==> config.mk <==
export PLATFORM = asap7
export DESIGN_NAME = filt_address_calc
export DESIGN_NICKNAME = d
export VERILOG_FILES = /design/src/rtl/filt_address_calc.sv
export SDC_FILE = /design/constraint.sdc
export NUM_CORES = 1
export LEC_CHECK = 0
export ABC_CLOCK_PERIOD_IN_PS = 330
export BUFFER_PORTS_ARGS = -buffer_cell BUFx4_ASAP7_75t_R
export CAP_MARGIN = 20
export CORE_MARGIN = 1
export CORE_UTILIZATION = 30
export CORNER = BC
export CTS_BUF_LIST = BUFx8_ASAP7_75t_R
export DETAILED_ROUTE_END_ITERATION = 8
export SETUP_SLACK_MARGIN = 30.0
export SLEW_MARGIN = 20
export SYNTH_ARGS = -nofsm -noshare
export SYNTH_HDL_FRONTEND = slang
export SYNTH_SLANG_ARGS = --single-unit
export TNS_END_PERCENT = 1
==> constraint.sdc <==
# times in ps, capacitances in fF
create_clock -name clk -period 330 [get_ports clk]
set_clock_uncertainty 10 [all_clocks]
set_input_delay 66 -clock clk [delete_from_list [all_inputs] [get_ports clk]]
set_output_delay 66 -clock clk [all_outputs]
set_load 3 [all_outputs]
==> src/rtl/filt_address_calc.sv <==
// -----------------------------------------------------------------------------
// filt_address_calc
//   Sequential address generator for the filter data path. While enable is
//   high it issues one address per clock over a contiguous window
//   offset, offset+STEP, ..., offset+(filesize-1)*STEP and raises done while
//   the last address of the window is on the bus. Dropping enable aborts the
//   run and returns the block to IDLE with addr=0, done=0.
//
//   Configuration macro: FILT_ADDR_CALC_LOOP_EN
//     defined   : after the last address the window restarts from the latched
//                 offset (circular sweep, done pulses once per pass).
//     undefined : the last address and done are held while enable stays high.
//
// Parameters
//   ADDR_W    width of offset, filesize, addr and the internal counter
//   STEP      address increment per clock (unsigned)
//
// Ports
//   clk       in   clock, all state updates on posedge
//   rst_n     in   asynchronous active-low reset
//   offset    in   window start address, sampled only when a run starts
//   filesize  in   number of addresses to issue, sampled only at run start
//   enable    in   level: 1 = run/hold, 0 = abort to IDLE
//   addr      out  current address (registered)
//   done      out  high while the last address is presented (registered)
// -----------------------------------------------------------------------------
module filt_address_calc #(
    parameter int unsigned ADDR_W = 32,
    parameter int unsigned STEP   = 1
) (
    input  logic              clk,
    input  logic              rst_n,
    input  logic [ADDR_W-1:0] offset,
    input  logic [ADDR_W-1:0] filesize,
    input  logic              enable,
    output logic [ADDR_W-1:0] addr,
    output logic              done
);

    typedef enum logic [1:0] {
        ST_IDLE = 2'd0,
        ST_RUN  = 2'd1,
        ST_FIN  = 2'd2
    } state_t;

    localparam logic [ADDR_W-1:0] ZERO_C = {ADDR_W{1'b0}};
    localparam logic [ADDR_W-1:0] ONE_C  = {{(ADDR_W-1){1'b0}}, 1'b1};
    localparam logic [ADDR_W-1:0] STEP_C = ADDR_W'(STEP);

    state_t            state_q,  state_d;
    logic [ADDR_W-1:0] addr_q,   addr_d;
    logic              done_q,   done_d;
    logic [ADDR_W-1:0] count_q,  count_d;
    logic [ADDR_W-1:0] size_q,   size_d;
    logic [ADDR_W-1:0] offset_q, offset_d;

    logic [ADDR_W-1:0] count_inc_s;
    logic [ADDR_W-1:0] size_last_s;

    // Index of the next address and index of the final address of the window.
    always_comb begin
        count_inc_s = count_q + ONE_C;
        size_last_s = size_q - ONE_C;
    end

    // Next-state and output logic; enable low overrides every state.
    always_comb begin
        state_d  = state_q;
        addr_d   = addr_q;
        done_d   = done_q;
        count_d  = count_q;
        size_d   = size_q;
        offset_d = offset_q;

        if (!enable) begin
            state_d = ST_IDLE;
            addr_d  = ZERO_C;
            done_d  = 1'b0;
            count_d = ZERO_C;
        end else begin
            case (state_q)
                ST_IDLE: begin
                    offset_d = offset;
                    size_d   = filesize;
                    addr_d   = offset;
                    count_d  = ZERO_C;
                    // filesize 0 and 1 both present just the offset with done.
                    if (filesize <= ONE_C) begin
                        state_d = ST_FIN;
                        done_d  = 1'b1;
                    end else begin
                        state_d = ST_RUN;
                        done_d  = 1'b0;
                    end
                end
                ST_RUN: begin
                    addr_d  = addr_q + STEP_C;
                    count_d = count_inc_s;
                    if (count_inc_s == size_last_s) begin
                        state_d = ST_FIN;
                        done_d  = 1'b1;
                    end else begin
                        state_d = ST_RUN;
                        done_d  = 1'b0;
                    end
                end
                ST_FIN: begin
`ifdef FILT_ADDR_CALC_LOOP_EN
                    addr_d  = offset_q;
                    count_d = ZERO_C;
                    if (size_q <= ONE_C) begin
                        state_d = ST_FIN;
                        done_d  = 1'b1;
                    end else begin
                        state_d = ST_RUN;
                        done_d  = 1'b0;
                    end
`else
                    state_d = ST_FIN;
                    addr_d  = addr_q;
                    done_d  = 1'b1;
`endif
                end
                default: begin
                    state_d = ST_IDLE;
                    addr_d  = ZERO_C;
                    done_d  = 1'b0;
                    count_d = ZERO_C;
                end
            endcase
        end
    end

    // State and datapath registers with asynchronous reset.
    always_ff @(posedge clk or negedge rst_n) begin
        if (!rst_n) begin
            state_q  <= ST_IDLE;
            addr_q   <= ZERO_C;
            done_q   <= 1'b0;
            count_q  <= ZERO_C;
            size_q   <= ZERO_C;
            offset_q <= ZERO_C;
        end else begin
            state_q  <= state_d;
            addr_q   <= addr_d;
            done_q   <= done_d;
            count_q  <= count_d;
            size_q   <= size_d;
            offset_q <= offset_d;
        end
    end

    // Outputs come straight from registers.
    always_comb begin
        addr = addr_q;
        done = done_q;
    end

endmodule

# [Word level (Yosys, flattened, before mapping)]
# Cells that the tools add are included.
[totals] output_inout_bits=33 word_cells=27 register_bits=99
[classes] order_cmp=1 n_addsub=3 n_reduce_logical=2 n_eq_ne=4 mux=12
[op_table] operator="32-bit case mux with 3 select lines" n=1
[op_table] operator="32-bit by 1-bit adder with 32-bit output, second input constant" n=2
[op_table] operator="32-bit two-way mux" n=2
[op_table] operator="32-bit case mux with 2 select lines" n=1
[op_table] operator="32-bit equality test" n=1
[op_table] operator="32-bit by 1-bit <= comparator with 1-bit output, second input constant" n=1
[op_table] operator="32-bit by 1-bit subtractor with 32-bit output, second input constant" n=1
[op_table] operator="2-bit two-way mux" n=3
[op_table] operator="2-bit case mux with 3 select lines" n=1
[op_table] operator="1-bit two-way mux" n=3
[op_table] operator="1-bit case mux with 3 select lines" n=1
[op_table] operator="2-bit by 1-bit equality test with 1-bit output, second input constant" n=1
[op_table] operator="2-bit equality test, second input constant" n=1
[op_table] operator="2-bit logical NOT" n=1
[op_table] operator="2-bit != test, second input constant" n=1
[op_table] operator="2-bit AND reduction" n=1

# [Depth between registers and ports, before layout]
# Gate-level depths: netlist of the first run.
[depth] depth_word=5 mapped_depth=11 mapped_depth_nobuf=9

# [Least setup slack after synthesis of the first run]
# No wires, ideal clock.
[synth_path] path_type="register to register" startpoint="register addr_q[0], in the netlist addr[0]" endpoint="register addr_q[26], in the netlist addr[26]" t_arrival_ps=340.6 stages_incl_launch_ff=10 setup_time_ps=14.9 n_path_buf=0 period_less_slack_ps=365.5 t_required_ps=305.1 setup_slack_ps=-35.5 cell_sequence="DFFASRHQNx1 > OR5x1 > OR4x1 > OR3x2 > OR3x2 > OR5x1 > OR3x2 > NOR3x2 > AO221x1 > AND4x2"
[synth_via] elab_chain_len=3
[synth_lines] element="from (decl)" line="51" rtl="logic [ADDR_W-1:0] addr_q, addr_d;"
[synth_lines] element="from (signal assigned)" line="145" rtl="addr_q <= addr_d;"
[synth_lines] element="32-bit by 1-bit adder with 32-bit output" line="97" rtl="addr_d = addr_q + STEP_C;"
[synth_lines] element="32-bit case mux with 3 select lines" line="81" rtl="case (state_q)"
[synth_lines] element="32-bit two-way mux" line="75" rtl="if (!enable) begin"
# No other way between the ends.
# A chain may end at the register's enable or synchronous reset.

# [Worst setup path after layout of the first run]
[layout_path] startpoint="register count_q[4]" endpoint="register done_q, in the netlist done"
[layout_via] elab_chain_len=5
[layout_lines] element="from (decl)" line="53" rtl="logic [ADDR_W-1:0] count_q, count_d;"
[layout_lines] element="from (signal assigned)" line="147" rtl="count_q <= count_d;"
[layout_lines] element="32-bit by 1-bit adder with 32-bit output" line="62" rtl="count_inc_s = count_q + ONE_C;"
[layout_lines] element="32-bit equality test" line="99" rtl="if (count_inc_s == size_last_s) begin"
[layout_lines] element="1-bit two-way mux" line="99"
[layout_lines] element="1-bit case mux with 3 select lines" line="81"
[layout_lines] element="1-bit two-way mux" line="75"
[layout_lines] element="named net done_d" line="52" rtl="logic done_q, done_d;"
[layout_lines] element="to (signal assigned)" line="146" rtl="done_q <= done_d;"
[layout_lines] element="to (decl)" line="52"
# The timed path passes the listed nets, and every way through them passes these cells.

==> results of run 1 <==
per-stage QoR:
| step | area, µm² | hold WS, ps | cells |
|---|---|---|---|
| 6_report | 125 | 24.4 | 1104 |
| 5_1_grt | 125 | 28.1 | 1104 |
| 3_5_place_dp | 121 | 31.0 | 1082 |
| 2_1_floorplan | 102 | 29.6 | 804 |
| 4_1_cts | 124 | 28.8 | 1101 |
| 3_3_place_gp | 121 | 30.8 | 1082 |
timing repair:
action / 4_1_cts / 5_1_grt
setup buffers: 3 / 1
setup endpoints to repair: 6 / 8
pin swaps: 13 / 2
resized for setup: 6 / 1
flip-flops by register name (all words and copies together), names as in the netlist:
signal	count
addr	32
count_q	32
size_q	32
done	1
state_q	1
report_power, final:
group | internal, mW | total, mW | switching [mW] | leakage [nW]
combinational | 0.309 | 0.546 | 0.237 | 61.0
clock | 0.145 | 0.309 | 0.164 | 1.76
sequential | 0.376 | 0.425 | 0.0493 | 10.5
total | 0.830 | 1.28 | 0.450 | 73.2
final timing paths:
path                         startpoint     endpoint  slack, ps  cells after the start
min in group clk           filesize[27]   size_q[27]         30                      2
max                          count_q[4]         done          5                     10
min                               rst_n  count_q[21]         24                      2
max in group asynchronous         rst_n   count_q[6]        197                      4
min reg2reg                 count_q[31]  count_q[31]         31                      1
max reg2reg                  count_q[4]         done          5                     10
metal layers:
layer	up-vias	track usage
M2	4394	0.180
M7	-	0
M6	0	0
M3	430	0.137
M1	2912	-
M4	55	0.0181
M5	0	0.0178
area by class of cell:
| class | instances | area, µm² |
|---|---|---|
| clock inverters | 6 | 0.598 |
| repair buffers | 193 | 19.1 |
| tie cells | 98 | 4.29 |
| multi-input cells | 505 | 55.5 |
| flip-flops and latches | 98 | 37.1 |
| well taps | 132 | 3.85 |
| clock buffers | 10 | 1.75 |
| fillers | 1630 | 196 |
| inverters | 62 | 2.71 |
placed cells by master, fill, tap and decap left out, drive strengths merged, types with 2 or more instances in the layout:
master / instances
XOR2: 18
BUF: 203
AND3: 28
OAI22: 6
AO22: 8
INV: 67
DFFASRHQN: 98
XNOR2: 62
NOR3: 5
OR5: 11
AND5: 8
AND4: 19
AOI21: 2
OR2: 15
OA21: 18
TIEHI: 98
OR3: 26
AO31: 2
AO21: 84
NAND2: 22
OR4: 22
NOR2: 46
AO32: 29
AND2: 39
AOI22: 3
OAI21: 24
AO221: 4
logic make-up after synthesis:
| logic type | after synthesis | share of synthesized area |
|---|---|---|
| other | 1 | 0.000446 |
| buffers and inverters | 103 | 0.0581 |
| AO/OA/AOI/OAI | 183 | 0.198 |
| XOR/XNOR | 80 | 0.131 |
| flip-flops | 98 | 0.379 |
| AND/OR/NAND/NOR | 242 | 0.234 |
==> flow_metrics.env, run 1 <==
export IMPL_synth_area_leader_cell="DFFASRHQNx1"
export IMPL_cts_hold_buf=0
export IMPL_rows=66
export IMPL_mappedNetlistArea_um2=98.1
export IMPL_die_y_um=20.1
export IMPL_setup_viol=0
export IMPL_grt_pass1_wl_mm=3.73
export IMPL_dpl_hpwl_mm=1.79
export IMPL_crit_path_end_kind="flip-flop"
export IMPL_gp_congestion=0.575
export IMPL_relSlewSlack=0.636
export IMPL_power_leakage_nw=73.2
export IMPL_worst_setup_path_start_kind="flip-flop"
export IMPL_grt_pass1_vias=7156
export IMPL_path_cells="OR5x1 -> OR3x2 -> BUFx6f -> OR3x1 -> AO21x1 -> XNOR2x2 -> AND4x1 -> AND4x1 -> AND5x1 -> AO32x1"
export IMPL_first_iter_violations=192
export IMPL_area_growth_pct=27.4
export IMPL_drt_wl_total_mm=2.40
export IMPL_routed_top_layer="M5"
export IMPL_grt_max_degree=96
export IMPL_ys_warnings_count=1
export IMPL_worst_pin_slew_ps=117
export IMPL_ys_top_cells_by_count="DFFASRHQNx1 (98), AO21x1 (84), INVx1 (62), XNOR2x2 (62), NOR2x1 (46)"
export IMPL_outcome="completed"
export IMPL_final_period_utilization=0.986
export IMPL_m3_wirelength_mm=1.11
export IMPL_fin_crit_ps=325
export IMPL_synthFlopType="DFFASRHQNx1"
export IMPL_critPathBufInv=1
export IMPL_layout_nets=1034
export IMPL_crit_fanout=6
export IMPL_fp_dieW_um=20.1
export IMPL_crit_top_cell="AND4x1"
export IMPL_power_mw=1.28
export IMPL_dp_slack_ps=-15.9
export IMPL_vias=7791
export IMPL_wl_m2_mm=1.04
export IMPL_cellPowerDensity_nw_per_um2=10200
export IMPL_pin_count=100
export IMPL_cts_tree="done"
export IMPL_port_buffers=99
export IMPL_required_ps=349
export IMPL_first_pass_iters=4
export IMPL_netlist_area_leader_share=0.379
export IMPL_arrival_ps=344
export IMPL_fp_coreArea_um2=321
export IMPL_worstSetupPathType="flip-flop to flip-flop"
export IMPL_drc_errors=0
export IMPL_path_delay_family="simple AND/OR/NAND/NOR gates"
export IMPL_crit_slowest_cell="DFFASRHQNx1"
export IMPL_route_m4_wl_um=185
export IMPL_start_util=0.305
export IMPL_grtUsageTotal=0.0721
export IMPL_detail_route_vias_per_cell=7.06
export IMPL_ys_seq_area_frac=0.379
export IMPL_hold_viol_final=0
export IMPL_yosys_cell_types_count=34
export IMPL_fin_tns_setup_ps=0
export IMPL_ctsHtreeMaxLevel=3
export IMPL_ant_nets=0
export IMPL_cts_root_buffer="BUFx8"
export IMPL_layout_setup_ws_ps=4.68
export IMPL_ys_seq_elements=98
export IMPL_synthArstFlopShare=1.00
export IMPL_slew_viol_final=0
export IMPL_grt_overflow_total=0
export IMPL_clock_fmax_mhz=3070
export IMPL_hold_path_class="input pin to asynchronous set/reset pin"
export IMPL_drive_above_1_share=0.388
export IMPL_syn_inst=707
export IMPL_clk_pin_slew_ps=20
export IMPL_yosysMostFrequentCell="DFFASRHQNx1"
export IMPL_synthTopCellsByArea="DFFASRHQNx1 (38%), XNOR2x2 (10%), AO21x1 (7.5%)"
export IMPL_clock_sinks=98
export IMPL_rsz0062_at_grt="true"
export IMPL_cts_path_max_buffers=2
export IMPL_cpPeakStageDelay_ps=44
export IMPL_avgSynthCellArea_um2=0.139
export IMPL_final_util=0.389
export IMPL_clk_latency_ps=45
export IMPL_maxCapViolations=0
export IMPL_post_drt_wl_per_cell_um=2.17
export IMPL_n_antenna_cell=0
export IMPL_cts_buffers=9
export IMPL_peakVddDrop_uv=3120
export IMPL_dieArea_um2=403
Note: power is estimated with default switching activity, not from simulation.
==> inputs of run 2 (changes only) <==
Settings changed: ABC_AREA set to 1.
==> run 2 against run 1 <==
Compared with the run above: worst hold slack is essentially flat; sequential share of layout area shrank 3.0 points; critical path type unchanged; combinational power grew to 2.7 times the previous value.
==> flow_metrics.env, run 2 <==
export IMPL_rows=72
export IMPL_stdcell_area_um2=139
export IMPL_clock_fmax_mhz=3410
export IMPL_place_area_um2=133
export IMPL_ctsHtreeMaxLevel=3
export IMPL_syn_inst=886
export IMPL_outcome="completed"
export IMPL_pin_count=100
export IMPL_hold_viol_final=0
export IMPL_grtUsageTotal=0.0726
export IMPL_final_period_utilization=0.889
export IMPL_ys_seq_elements=98
export IMPL_slew_viol_final=0
export IMPL_path_cells="BUFx3 -> NOR2x1 -> NAND2x1 -> NOR2x1 -> NAND2x1 -> NOR2x2 -> AO21x1 -> NAND2x1 -> XOR2x2 -> NAND2x1 -> NOR3x1 -> NAND3x1 -> AOI21x1"
export IMPL_p_int_mw=1.34
export IMPL_power_mw=2.45
export IMPL_fin_tns_setup_ps=0
export IMPL_n_antenna_cell=0
export IMPL_crit_slowest_cell="DFFASRHQNx1"
export IMPL_yosysMostFrequentCell="NOR2x1"
export IMPL_peakVddDrop_uv=4720
export IMPL_drive_above_1_share=0.266
export IMPL_final_cell_mix="NOR2x1 (143), NAND2x1 (133), INVx1 (108)"
export IMPL_ys_top_cells_by_count="NOR2x1 (144), NAND2x1 (134), INVx1 (109)"
export IMPL_power_leakage_nw=73.7
export IMPL_port_buffers=99
export IMPL_vias=8486
export IMPL_relSlewSlack=0.532
export IMPL_cellPowerDensity_nw_per_um2=17600
export IMPL_layout_nets=1184
export IMPL_maxCapViolations=0
export IMPL_path_delay_family="simple AND/OR/NAND/NOR gates"
export IMPL_clock_power_share=0.132
export IMPL_worst_pin_slew_ps=150
export IMPL_placed_cells=1210
export IMPL_synthFlopType="DFFASRHQNx1"
export IMPL_die_y_um=21.6
export IMPL_area_growth_pct=20.1
export IMPL_start_util=0.304
export IMPL_first_iter_violations=182
export IMPL_whs_ps=24.4
export IMPL_grt_overflow_total=0
export IMPL_netlist_area_leader_share=0.321
export IMPL_ys_warnings_count=1
export IMPL_critPathBufInv=1
export IMPL_setup_viol=0
export IMPL_clk_latency_ps=46
export IMPL_cts_root_buffer="BUFx8"
export IMPL_seq_area_um2=37.1
export IMPL_cpPeakStageDelay_ps=53
export IMPL_ys_seq_area_frac=0.321
export IMPL_grt_pass1_wl_mm=4.20
export IMPL_hold_path_class="input pin to asynchronous set/reset pin"
export IMPL_grt_max_degree=60
export IMPL_clk_pin_slew_ps=16
export IMPL_p_switching_mw=1.11
export IMPL_synthTopCellsByArea="DFFASRHQNx1 (32%), NOR2x1 (11%), NAND2x1 (10%)"
export IMPL_worst_setup_path_start_kind="flip-flop"
export IMPL_cts_hold_buf=0
export IMPL_synthArstFlopShare=1.00
export IMPL_detail_route_vias_per_cell=6.70
export IMPL_final_common_cell="NOR2x1"
export IMPL_required_ps=350
export IMPL_cts_buffers=9
export IMPL_avgSynthCellArea_um2=0.131
export IMPL_p_sw_frac=0.454
export IMPL_crit_fanout=4
export IMPL_worstSetupPathType="flip-flop to flip-flop"
export IMPL_synth_area_leader_cell="DFFASRHQNx1"
export IMPL_dieArea_um2=469
export IMPL_drt_wl_total_mm=2.76
export IMPL_clock_sinks=98
export IMPL_yosys_cell_types_count=36
export IMPL_grt_pass1_vias=7806
export IMPL_ant_nets=0
export IMPL_multi_input_area_um2=71.1
export IMPL_fp_dieW_um=21.6
export IMPL_ff2ff_setup_slack_ps=37
export IMPL_final_cells=1266
export IMPL_crit_top_cell="NAND2x1"
export IMPL_fp_coreArea_um2=381
export IMPL_gp_congestion=0.576
export IMPL_mappedNetlistArea_um2=116
export IMPL_fill_cells=1871
export IMPL_pwr_share_comb=0.590
export IMPL_cts_path_max_buffers=2
export IMPL_arrival_ps=313
export IMPL_first_pass_iters=4
export IMPL_fin_crit_ps=293
export IMPL_post_drt_wl_per_cell_um=2.18
export IMPL_rsz0062_at_grt="true"
export IMPL_crit_path_end_kind="flip-flop"
export IMPL_seq_power_share=0.278
export IMPL_dpl_hpwl_mm=2.14
export IMPL_cts_tree="done"
export IMPL_drc_errors=0
[run 2: cell count changes after synthesis, moves of 18 or more]
cell / change
XNOR2x2: -47
NOR2x2: +18
NAND3x1: +19
NOR2x1: +98
AO21x1: -30
OR3x1: -23
NAND2x1: +112
INVx1: +47
AND2x2: -29
XOR2x2: +28
[run 2: kinds of logic (layout without fill, tap and decap cells)]
| family | after synthesis | in the layout | synth area share |
|---|---|---|---|
| flip-flops | 98 | 98 | 0.321 |
| AND/OR/NAND/NOR | 391 | 391 | 0.338 |
| other | 1 | 98 | 0.000378 |
| XOR/XNOR | 69 | 69 | 0.0966 |
| buffers and inverters | 145 | 284 | 0.0657 |
| AO/OA/AOI/OAI | 182 | 182 | 0.178 |
[run 2: timing repair]
item,4_1_cts,5_1_grt
endpoints found under the setup margin,1,8
gates resized for setup,0,3
pin swaps,1,5
setup buffers,3,37
[run 2: final timing paths]
check	cells after the start	from	to
worst max-delay path	13	count_q[9]	done
worst min-delay path	1	rst_n	addr[6]
worst max register to register	13	count_q[9]	done
worst min register to register	1	addr[27]	addr[27]
max in group asynchronous	2	rst_n	count_q[30]
min in group clk	3	offset[14]	addr[14]
[run 2: cell type report]
cell class | instances | share of cell area
Clock buffer | 10 | 0.0126
Clock inverter | 6 | 0.00346
Inverter | 115 | 0.0369
Multi-Input combinational cell | 642 | 0.511
Sequential cell | 98 | 0.267
Tap cell | 144 | 0.0302
Tie cell | 98 | 0.0308
Timing Repair Buffer | 153 | 0.108
[run 2: routing by layer]
metal	GRT usage	up-vias	routed length, µm
M1	-	3249	-
M2	0.167	4761	1090
M3	0.149	417	1390
M4	0.0234	59	228
M5	0.0135	0	55
M6	0	0	0
M7	0	-	0
[run 2: power groups by stage]
stage                     logic [mW]  registers, mW  clock network [mW]
after CTS                       1.37          0.697               0.328
final                           1.45          0.681               0.323
after global placement          1.35          0.706                   0
after detailed placement        1.35          0.707                   0
after global routing            1.51          0.691               0.340
after floorplan                 1.16          0.669                   0
[run 2: per-stage QoR]
step	util	setup slack, ps
floorplan	-	47.1
global placement	0.350	33.0
detailed placement	0.350	30.4
CTS	0.356	31.2
global route	0.365	26.0
finish	0.365	36.6
==> inputs of run 3 (changes only) <==
Settings changed: CELL_PAD_IN_SITES_DETAIL_PLACEMENT set to 1, CELL_PAD_IN_SITES_GLOBAL_PLACEMENT set to 1, PLACE_DENSITY_LB_ADDON set to 0.1.
==> run 3 against run 2 <==
Compared with the run above: first-iteration DRC count increased by 9.3%; highest routed layer unchanged; largest cell class unchanged; cell count increased by 0.87%; wire length increased by 14%; power increased by 1.7%; flip-flop and latch count unchanged; register-to-register slack about the same; global-route usage increased by 1.0 points.
==> flow_metrics.env, run 3 (synthesis gave the netlist of run 2 again) <==
export IMPL_grt_pass1_wl_mm=4.65
export IMPL_post_drt_wl_per_cell_um=2.46
export IMPL_die_y_um=21.6
export IMPL_fp_dieW_um=21.6
export IMPL_final_period_utilization=0.887
export IMPL_ff2ff_setup_slack_ps=37
export IMPL_placed_cells=1215
export IMPL_area_growth_pct=21.7
export IMPL_clock_fmax_mhz=3410
export IMPL_drt_wl_total_mm=3.15
export IMPL_start_util=0.304
export IMPL_ctsHtreeMaxLevel=3
export IMPL_drc_errors=0
export IMPL_clk_latency_ps=46
export IMPL_cellPowerDensity_nw_per_um2=17700
export IMPL_grt_pass1_vias=7982
export IMPL_required_ps=351
export IMPL_crit_path_end_kind="flip-flop"
export IMPL_rsz0062_at_grt="true"
export IMPL_power_mw=2.49
export IMPL_dp_slack_ps=28.3
export IMPL_relSlewSlack=0.652
export IMPL_worstSetupPathType="flip-flop to flip-flop"
export IMPL_dieArea_um2=469
export IMPL_worst_setup_path_start_kind="flip-flop"
export IMPL_hold_path_class="input pin to asynchronous set/reset pin"
export IMPL_slew_viol_final=0
export IMPL_grt_overflow_total=0
export IMPL_arrival_ps=314
export IMPL_peakVddDrop_uv=3820
export IMPL_first_pass_iters=3
export IMPL_final_common_cell="NOR2x1"
export IMPL_final_util=0.370
export IMPL_outcome="completed"
export IMPL_clk_pin_slew_ps=16
export IMPL_clock_sinks=98
export IMPL_rr_endpoint="done"
export IMPL_detail_route_vias_per_cell=6.69
export IMPL_crit_fanout=4
export IMPL_fp_coreArea_um2=381
export IMPL_ant_nets=0
export IMPL_setup_viol=0
export IMPL_n_antenna_cell=0
export IMPL_grtUsageTotal=0.0829
export IMPL_port_buffers=99
export IMPL_final_cell_mix="NOR2x1 (143), NAND2x1 (127), INVx1 (109)"
export IMPL_layout_nets=1195
export IMPL_cts_root_buffer="BUFx8"
export IMPL_cts_path_max_buffers=2
export IMPL_dpl_hpwl_mm=2.45
export IMPL_cts_buffers=9
export IMPL_grt_max_degree=67
export IMPL_worst_pin_slew_ps=111
export IMPL_first_iter_violations=199
export IMPL_layout_setup_ws_ps=37.2
export IMPL_power_leakage_nw=75.5
export IMPL_vias=8543
export IMPL_gp_congestion=0.571
export IMPL_drive_above_1_share=0.278
export IMPL_maxCapViolations=0
export IMPL_hold_viol_final=0
export IMPL_pin_count=100
export IMPL_fin_tns_setup_ps=0
export IMPL_r2r_cells=12
export IMPL_reg2reg_from="count_q[8]"
export IMPL_rows=72
export IMPL_fin_crit_ps=293
export IMPL_final_cells=1277
export IMPL_cts_tree="done"
==> run 3: area by class of cell <==
type                            instances  area [µm²]
Clock buffer                           10        1.75
Clock inverter                          6       0.685
Fill cell                            2351         240
Inverter                              115        5.13
Multi-Input combinational cell        642        71.5
Sequential cell                        98        37.1
Tap cell                              144        4.20
Tie cell                               98        4.29
Timing Repair Buffer                  164        16.1
==> run 3: worst max-delay path by stage <==
| stage | from | endpoint | slack, ps | cells after the start |
|---|---|---|---|---|
| after floorplan | count_q[0] | state_q[0] | 47 | 14 |
| after global placement | count_q[0] | state_q[0] | 31 | 14 |
| after detailed placement | count_q[0] | state_q[0] | 28 | 14 |
| after CTS | count_q[7] | state_q[0] | 30 | 14 |
| after global routing | count_q[8] | done | 29 | 12 |
| final | count_q[8] | done | 37 | 12 |
==> run 3: layer usage <==
layer	up-vias	wire, µm	GRT usage
M6	0	0	0
M2	4903	1380	0.201
M4	70	177	0.0237
M7	-	0	0
M3	301	1520	0.163
M5	0	64	0.0159
M1	3269	-	-
==> run 3: report_power, final <==
group | internal (mW) | switching, mW
logic | 0.686 | 0.796
registers | 0.514 | 0.168
clock network | 0.148 | 0.179
==> run 3: timing repair <==
| action | CTS | global route |
|---|---|---|
| pin swaps | 1 | 11 |
| gates resized for setup | 0 | 10 |
| endpoints found under the setup margin | 2 | 8 |
| gates cloned | 0 | 0 |
| hold buffers | 0 | 0 |
| setup buffers | 8 | 37 |
| hold endpoints to repair | 0 | 0 |
==> run 3: critical path, cell delays in order, from the launching register on <==
cell	delay (ps)
DFFASRHQNx1	53
NOR2x1	27
NAND2x1	24
NOR2x1	21
NAND2x1	18
NOR2x2	16
AO21x1	21
NAND2x1	13
XOR2x2	31
NAND2x1	9
NOR3x1	13
NAND3x1	10
AOI21x1	10
==> run 3: through the flow <==
| stage | hold WS (ps) | area (µm²) |
|---|---|---|
| global placement | 29.6 | 134 |
| detailed placement | 29.0 | 134 |
| CTS | 21.9 | 137 |
| global route | 6.85 | 141 |
| floorplan | 28.0 | 120 |
| finish | 9.15 | 141 |
